## config.mk

```make
export PLATFORM = ihp-sg13g2
export DESIGN_NAME = backlight_level_ctrl
export DESIGN_NICKNAME = d
export VERILOG_FILES = /design/src/rtl/backlight_level_ctrl.sv
export SDC_FILE = /design/constraint.sdc
export NUM_CORES = 1
export LEC_CHECK = 0
export ABC_AREA = 1
export BUFFER_PORTS_ARGS = -buffer_cell sg13g2_buf_2
export CAP_MARGIN = 20
export CORE_MARGIN = 22
export CORE_UTILIZATION = 38
export CTS_BUF_LIST = sg13g2_buf_2
export DETAILED_ROUTE_END_ITERATION = 6
export PLACE_DENSITY = 0.56
export SYNTH_ARGS = -nofsm -noshare
export SYNTH_HDL_FRONTEND = slang
export SYNTH_SLANG_ARGS = --single-unit
```

## constraint.sdc

```tcl
create_clock -name LPC_CLK33M_GMUX -period 2 [get_ports LPC_CLK33M_GMUX]
set_input_delay 0.1 -clock LPC_CLK33M_GMUX [delete_from_list [all_inputs] [get_ports LPC_CLK33M_GMUX]]
set_output_delay 0.1 -clock LPC_CLK33M_GMUX [all_outputs]
set_load 0.05 [all_outputs]
```

## src/rtl/backlight_level_ctrl.sv

```systemverilog
// Backlight brightness level control.
// Synchronises and debounces the active-low brightness button, then steps a
// 1..16 level on each short press (wrapping) and auto-repeats while the
// button is held (saturating). Level and update strobe are registered together.
module backlight_level_ctrl #(
    parameter int DEBOUNCE_CYC   = 330000,
    parameter int REPEAT_DLY_CYC = 16500000,
    parameter int REPEAT_CYC     = 6600000,
    parameter int LEVEL_MIN      = 1,
    parameter int LEVEL_MAX      = 16,
    parameter int LEVEL_RST      = 10
) (
    input  logic       LPC_CLK33M_GMUX,
    input  logic       GMUX_RST_L,
    input  logic       GMUX_PL6A,
    input  logic       LVDS_IG_BKL_ON,
    output logic [4:0] BKLT_LEVEL,
    output logic       LEVEL_STROBE,
    output logic       BTN_DEB_L
);

    localparam int RPT_MAX = (REPEAT_DLY_CYC > REPEAT_CYC) ? REPEAT_DLY_CYC : REPEAT_CYC;
    localparam int DEB_W   = (DEBOUNCE_CYC > 2) ? $clog2(DEBOUNCE_CYC) : 1;
    localparam int TMR_W   = (RPT_MAX > 2) ? $clog2(RPT_MAX) : 1;

    localparam logic [DEB_W-1:0] DEB_LAST = DEB_W'(DEBOUNCE_CYC - 1);
    localparam logic [TMR_W-1:0] DLY_LAST = TMR_W'(REPEAT_DLY_CYC - 1);
    localparam logic [TMR_W-1:0] RPT_LAST = TMR_W'(REPEAT_CYC - 1);
    localparam logic [4:0]       LVL_MIN  = 5'(LEVEL_MIN);
    localparam logic [4:0]       LVL_MAX  = 5'(LEVEL_MAX);
    localparam logic [4:0]       LVL_RST  = 5'(LEVEL_RST);

    typedef enum logic [1:0] {
        IDLE = 2'd0,
        HOLD = 2'd1,
        RPT  = 2'd2
    } state_e;

    logic [1:0]       rst_sync_q;
    logic             rst_int_n_s;
    logic [1:0]       btn_sync_q;
    logic [1:0]       bkl_sync_q;
    logic             sync_btn_s;
    logic             sync_bkl_s;
    logic [DEB_W-1:0] deb_cnt_q, deb_cnt_d;
    logic             btn_deb_q, btn_deb_d;
    logic             btn_deb_prev_q;
    logic             press_s;
    logic             release_s;
    state_e           state_q, state_d;
    logic [TMR_W-1:0] rpt_tmr_q, rpt_tmr_d;
    logic             step_short_s;
    logic             step_rpt_s;
    logic [4:0]       level_q, level_d;
    logic             strobe_q, strobe_d;

    // Reset: asserts asynchronously, releases synchronously to the clock.
    always_ff @(posedge LPC_CLK33M_GMUX or negedge GMUX_RST_L) begin
        if (!GMUX_RST_L) begin
            rst_sync_q <= 2'b00;
        end else begin
            rst_sync_q <= {rst_sync_q[0], 1'b1};
        end
    end

    assign rst_int_n_s = rst_sync_q[1];

    // Two-flop synchronisers for the asynchronous button and backlight-on inputs.
    always_ff @(posedge LPC_CLK33M_GMUX or negedge rst_int_n_s) begin
        if (!rst_int_n_s) begin
            btn_sync_q <= 2'b11;
            bkl_sync_q <= 2'b00;
        end else begin
            btn_sync_q <= {btn_sync_q[0], GMUX_PL6A};
            bkl_sync_q <= {bkl_sync_q[0], LVDS_IG_BKL_ON};
        end
    end

    assign sync_btn_s = btn_sync_q[1];
    assign sync_bkl_s = bkl_sync_q[1];

    // Debounce: flip the debounced state only after a sustained mismatch.
    always_comb begin
        deb_cnt_d = deb_cnt_q;
        btn_deb_d = btn_deb_q;
        if (sync_btn_s == btn_deb_q) begin
            deb_cnt_d = {DEB_W{1'b0}};
        end else if (deb_cnt_q == DEB_LAST) begin
            btn_deb_d = sync_btn_s;
            deb_cnt_d = {DEB_W{1'b0}};
        end else begin
            deb_cnt_d = deb_cnt_q + {{(DEB_W-1){1'b0}}, 1'b1};
        end
    end

    // Debounce state registers plus a delayed copy for press-edge detection.
    always_ff @(posedge LPC_CLK33M_GMUX or negedge rst_int_n_s) begin
        if (!rst_int_n_s) begin
            deb_cnt_q      <= {DEB_W{1'b0}};
            btn_deb_q      <= 1'b1;
            btn_deb_prev_q <= 1'b1;
        end else begin
            deb_cnt_q      <= deb_cnt_d;
            btn_deb_q      <= btn_deb_d;
            btn_deb_prev_q <= btn_deb_q;
        end
    end

    assign press_s   = btn_deb_prev_q & ~btn_deb_q;
    assign release_s = btn_deb_q;

    // Press/hold/repeat FSM; backlight off forces IDLE without stepping.
    always_comb begin
        state_d      = state_q;
        rpt_tmr_d    = rpt_tmr_q;
        step_short_s = 1'b0;
        step_rpt_s   = 1'b0;
        if (!sync_bkl_s) begin
            state_d   = IDLE;
            rpt_tmr_d = {TMR_W{1'b0}};
        end else begin
            case (state_q)
                IDLE: begin
                    if (press_s) begin
                        step_short_s = 1'b1;
                        state_d      = HOLD;
                        rpt_tmr_d    = {TMR_W{1'b0}};
                    end else begin
                        state_d = IDLE;
                    end
                end
                HOLD: begin
                    if (release_s) begin
                        state_d   = IDLE;
                        rpt_tmr_d = {TMR_W{1'b0}};
                    end else if (rpt_tmr_q == DLY_LAST) begin
                        step_rpt_s = 1'b1;
                        state_d    = RPT;
                        rpt_tmr_d  = {TMR_W{1'b0}};
                    end else begin
                        rpt_tmr_d = rpt_tmr_q + {{(TMR_W-1){1'b0}}, 1'b1};
                    end
                end
                RPT: begin
                    if (release_s) begin
                        state_d   = IDLE;
                        rpt_tmr_d = {TMR_W{1'b0}};
                    end else if (rpt_tmr_q == RPT_LAST) begin
                        step_rpt_s = 1'b1;
                        rpt_tmr_d  = {TMR_W{1'b0}};
                    end else begin
                        rpt_tmr_d = rpt_tmr_q + {{(TMR_W-1){1'b0}}, 1'b1};
                    end
                end
                default: begin
                    state_d   = IDLE;
                    rpt_tmr_d = {TMR_W{1'b0}};
                end
            endcase
        end
    end

    // Next level: short press wraps at max, auto-repeat saturates at max.
    always_comb begin
        level_d  = level_q;
        strobe_d = 1'b0;
        if (step_short_s) begin
            level_d  = (level_q == LVL_MAX) ? LVL_MIN : (level_q + 5'd1);
            strobe_d = 1'b1;
        end else if (step_rpt_s) begin
            if (level_q < LVL_MAX) begin
                level_d  = level_q + 5'd1;
                strobe_d = 1'b1;
            end else begin
                level_d  = level_q;
            end
        end else begin
            level_d = level_q;
        end
    end

    // FSM, repeat timer, level and strobe registers.
    always_ff @(posedge LPC_CLK33M_GMUX or negedge rst_int_n_s) begin
        if (!rst_int_n_s) begin
            state_q   <= IDLE;
            rpt_tmr_q <= {TMR_W{1'b0}};
            level_q   <= LVL_RST;
            strobe_q  <= 1'b0;
        end else begin
            state_q   <= state_d;
            rpt_tmr_q <= rpt_tmr_d;
            level_q   <= level_d;
            strobe_q  <= strobe_d;
        end
    end

    assign BKLT_LEVEL   = level_q;
    assign LEVEL_STROBE = strobe_q;
    assign BTN_DEB_L    = btn_deb_q;

endmodule

```

==> impl_results.rst <==
.. list-table::
   :header-rows: 1

   * - Metric
     - Value
   * - Slew Limit Headroom
     - 88.45%
   * - Share of synthesized area occupied by flip-flops and latches
     - 58.18%
   * - Post-route clock skew
     - 10.67 ps
   * - Slew at the pin closest to its max-slew limit
     - around 290 ps
   * - Post-synth net total
     - 317
   * - Most common cell on crit path
     - sg13g2_nor3_2
   * - Fin. Hold Viols
     - 0
   * - Maximum buffer depth of the clock tree
     - 2
   * - Post-synthesis cell count
     - 313
   * - Total CTS buffers
     - 17
   * - Slew Viols, Final
     - 0
   * - Dominant cell type by area after synthesis
     - sg13g2_dfrbpq_1
   * - Aggregate negative setup slack
     - 0 ps
   * - Layout Area Growth over Synthesis
     - 7.925%
   * - GPL Wtd Cong
     - 0.4733
   * - H-tree level count
     - 4
   * - Overall Global Routing Usage
     - under 10%
   * - Worst hold-check path type
     - flip-flop to flip-flop
   * - CP Data Arrival Time
     - 1990 ps
   * - Number of inserted diodes
     - 0
   * - Clock-pin slew on the worst setup and hold paths
     - approximately 50 ps
   * - CP startpoint kind
     - flip-flop
   * - Post-route ant nets
     - 0
   * - Via count
     - 2078
   * - RSZ-0062 raised after global routing
     - false
   * - Netlist area before placement
     - 4968 µm²
   * - Die W
     - 158.3 µm
   * - Post-route setup slack
     - 211.0 ps
   * - Placement Setup Slack
     - between 200 and 250 ps
   * - Vias per cell
     - 5.804
   * - Average cell area after synthesis
     - 15.87 µm²
   * - Total core area
     - 12950 µm²
   * - Post-route DRC violation count
     - 0
   * - Fraction of layout instances using a drive strength above 1
     - 9.777%
   * - Cell breakdown of the critical path
     - nand2_2 > nor3_2 > nand4_1 > nor3_2 > nand3_1 > nor3_2 > nand3_1 > nor3_2 > nand2_2 > nand2b_2 > nor2b_2
   * - Nets
     - 359
   * - Pin count of the biggest net entering global routing
     - 17
   * - Clock Sink Count
     - slightly below 60
   * - DP HPWL
     - ~5400 µm
   * - Critical path type
     - flip-flop to flip-flop
   * - Root buf cell
     - sg13g2_buf_2
   * - Final global-route overflow total
     - 0
   * - Most instantiated flip-flop cell in the synthesis netlist
     - sg13g2_dfrbpq_1
   * - Power Total
     - between 2 and 2.5 mW
   * - Violated checks
     - fanout limit
   * - Min cycle time layout
     - 1789 ps
   * - Worst-Skew Late Latency
     - roughly 320 ps
   * - Fmax
     - 559.0 MHz
   * - Clock tree from TritonCTS
     - built
   * - Top-level I/O count
     - 11
   * - Number of max-fanout violations in the final report
     - 1
   * - Vias in the first global route
     - between 2000 and 2500
   * - Die Area
     - about 25000 µm²
   * - Die Y
     - approximately 160 µm
   * - Largest delay contributor family on the critical path
     - simple AND/OR/NAND/NOR gates
   * - Bufs and invs on worst path
     - 0
   * - Share of the clock period used by the worst path
     - approximately nine tenths
   * - Max stage delay on crit path
     - roughly 230 ps
   * - Tapcells
     - 0
   * - IR Drop Worst-Case VDD
     - 2.925 mV
   * - Final design utilization
     - 41.39%
   * - Quantity of I/O buffers inserted on ports
     - 10
   * - Wire length of the first global-routing pass
     - 12160 µm
   * - Initial Utilization
     - 38.35%
   * - Dominant cell by count in the synthesized netlist
     - sg13g2_dfrbpq_1
   * - Capturing element type of the critical path
     - flip-flop
   * - Leakage dissipation
     - 486.3 nW
   * - Total power divided by cell area
     - ~390 nW/µm²
   * - Fraction of synthesized cell area taken by the top area cell type
     - 58.18%
   * - Initial antenna violation count
     - 0
   * - First-iteration detailed-routing DRC count
     - 74
   * - Average wire length per cell after detail routing
     - 20.13 µm
   * - Final setup violation count
     - 0
   * - Total wire length after detailed routing
     - 7205 µm
   * - Number of flip-flops and latches in the synthesized netlist
     - 59
   * - Number of placement rows
     - 30
   * - Count of distinct cell types in the synthesized netlist
     - 23
   * - Slowest library cell on the worst path
     - sg13g2_nand4_1
   * - List of most frequent post-synthesis cells
     - sg13g2_dfrbpq_1, sg13g2_inv_1, sg13g2_nor2_1
   * - YS warnings
     - 1
   * - Req. time, crit path
     - about 2200 ps
   * - Run status
     - finished with violations
   * - Synth area leaders
     - sg13g2_dfrbpq_1, sg13g2_nor2_1, sg13g2_nor3_1
   * - Number of violations of the max-capacitance limit
     - 0
   * - Detailed-routing iteration count for the pre-antenna-repair pass
     - 4
   * - Worst-path maximum fanout
     - 5
## worst paths after layout
check                                   startpoint  cells past startpoint  slack, ps                         to
setup / recovery            deb_cnt_q[0]$_DFF_PN0_                     11        210    deb_cnt_q[18]$_DFF_PN0_
hold / removal             rst_sync_q[0]$_DFF_PN0_                      0        200    rst_sync_q[1]$_DFF_PN0_
setup reg to reg            deb_cnt_q[0]$_DFF_PN0_                     11        210    deb_cnt_q[18]$_DFF_PN0_
hold reg to reg            rst_sync_q[0]$_DFF_PN0_                      0        200    rst_sync_q[1]$_DFF_PN0_
max in group asynchronous  rst_sync_q[1]$_DFF_PN0_                      2       1030  rpt_tmr_q[18]$_DFFE_PN0P_
min in group asynchronous               GMUX_RST_L                      2        320    rst_sync_q[0]$_DFF_PN0_
## cell usage in the layout (no fill, tap or decap), drive strengths merged, types with 5 or more instances in the layout
cell and n:
nand2b 6, nand3 14, o21ai 5, nand4 9, a21oi 12, dfrbpq 59, inv 61, nor3 41
nor2b 8, buf 38, nand2 33, nor4 9, nor2 47
## cell type report
| class | count | area (µm²) |
|---|---|---|
| timing repair buffer | 24 | 219.5 |
| clock inverter | 5 | 27.22 |
| clock buffer | 17 | 154.2 |
| fill | 827 | 7593 |
| sequential | 59 | 2890 |
| inverter | 56 | 304.8 |
| tie | 1 | 7.258 |
| multi-input combinational | 196 | 1758 |
## metrics by stage
step / instances / hold WS, ps / cell area [µm²]
floorplan: 313 / 132.2 / 4968
global placement: 333 / 185.3 / 5131
detailed placement: 333 / 185.0 / 5131
CTS: 358 / 203.0 / 5362
global route: 358 / 198.3 / 5362
finish: 358 / 201.2 / 5362
## registers in the layout, indices dropped and copies added (netlist names)
| name | cells |
|---|---|
| state_q | 2 |
| BTN_DEB_L | 1 |
| deb_cnt_q | 19 |
| BKLT_LEVEL | 5 |
| rst_sync_q | 2 |
| btn_sync_q | 2 |
| LEVEL_STROBE | 1 |
| rpt_tmr_q | 24 |
| btn_deb_prev_q | 1 |
| bkl_sync_q | 2 |
## kinds of logic (layout without fill, tap and decap cells)
family | count (synthesis) | count (layout) | synth area share, %
AO/OA/AOI/OAI | 19 | 19 | 3.689
XOR/XNOR | 5 | 5 | 1.461
buffers and inverters | 57 | 102 | 6.282
flip-flops | 59 | 59 | 58.18
multiplexers | 1 | 1 | 0.3652
other | 1 | 1 | 0.1461
AND/OR/NAND/NOR | 171 | 171 | 29.88
## timing repair
action / CTS / global route
endpoints found under the hold margin: 4 / 0
endpoints found under the setup margin: 0 / 0
hold buffers: 3 / 0
resized for setup: 0 / 0
setup buffers: 0 / 0
## where the power goes
group	internal [mW]	switching, mW
logic	0.0124	0.0301
clock network	0.172	0.262
registers	1.59	0.00398
total	1.78	0.296
## per-layer routing
layer	part of all wire, %	wire length [µm]	track usage (%)	vias up
Metal5	0	0	0	-
Metal4	0.79	57	0	0
Metal3	50	3601	7.801	12
Metal2	49	3546	9.964	921
Metal1	-	-	-	1145
## worst register-to-register path: stages, from the launching register on
cell and delay [ps]:
sg13g2_dfrbpq_1 210, sg13g2_nand2_2 70, sg13g2_nor3_2 150, sg13g2_nand4_1 230
sg13g2_nor3_2 170, sg13g2_nand3_1 170, sg13g2_nor3_2 150, sg13g2_nand3_1 170
sg13g2_nor3_2 170, sg13g2_nand2_2 80, sg13g2_nand2b_2 30, sg13g2_nor2b_2 80
Power figures use the tool's default switching activity.
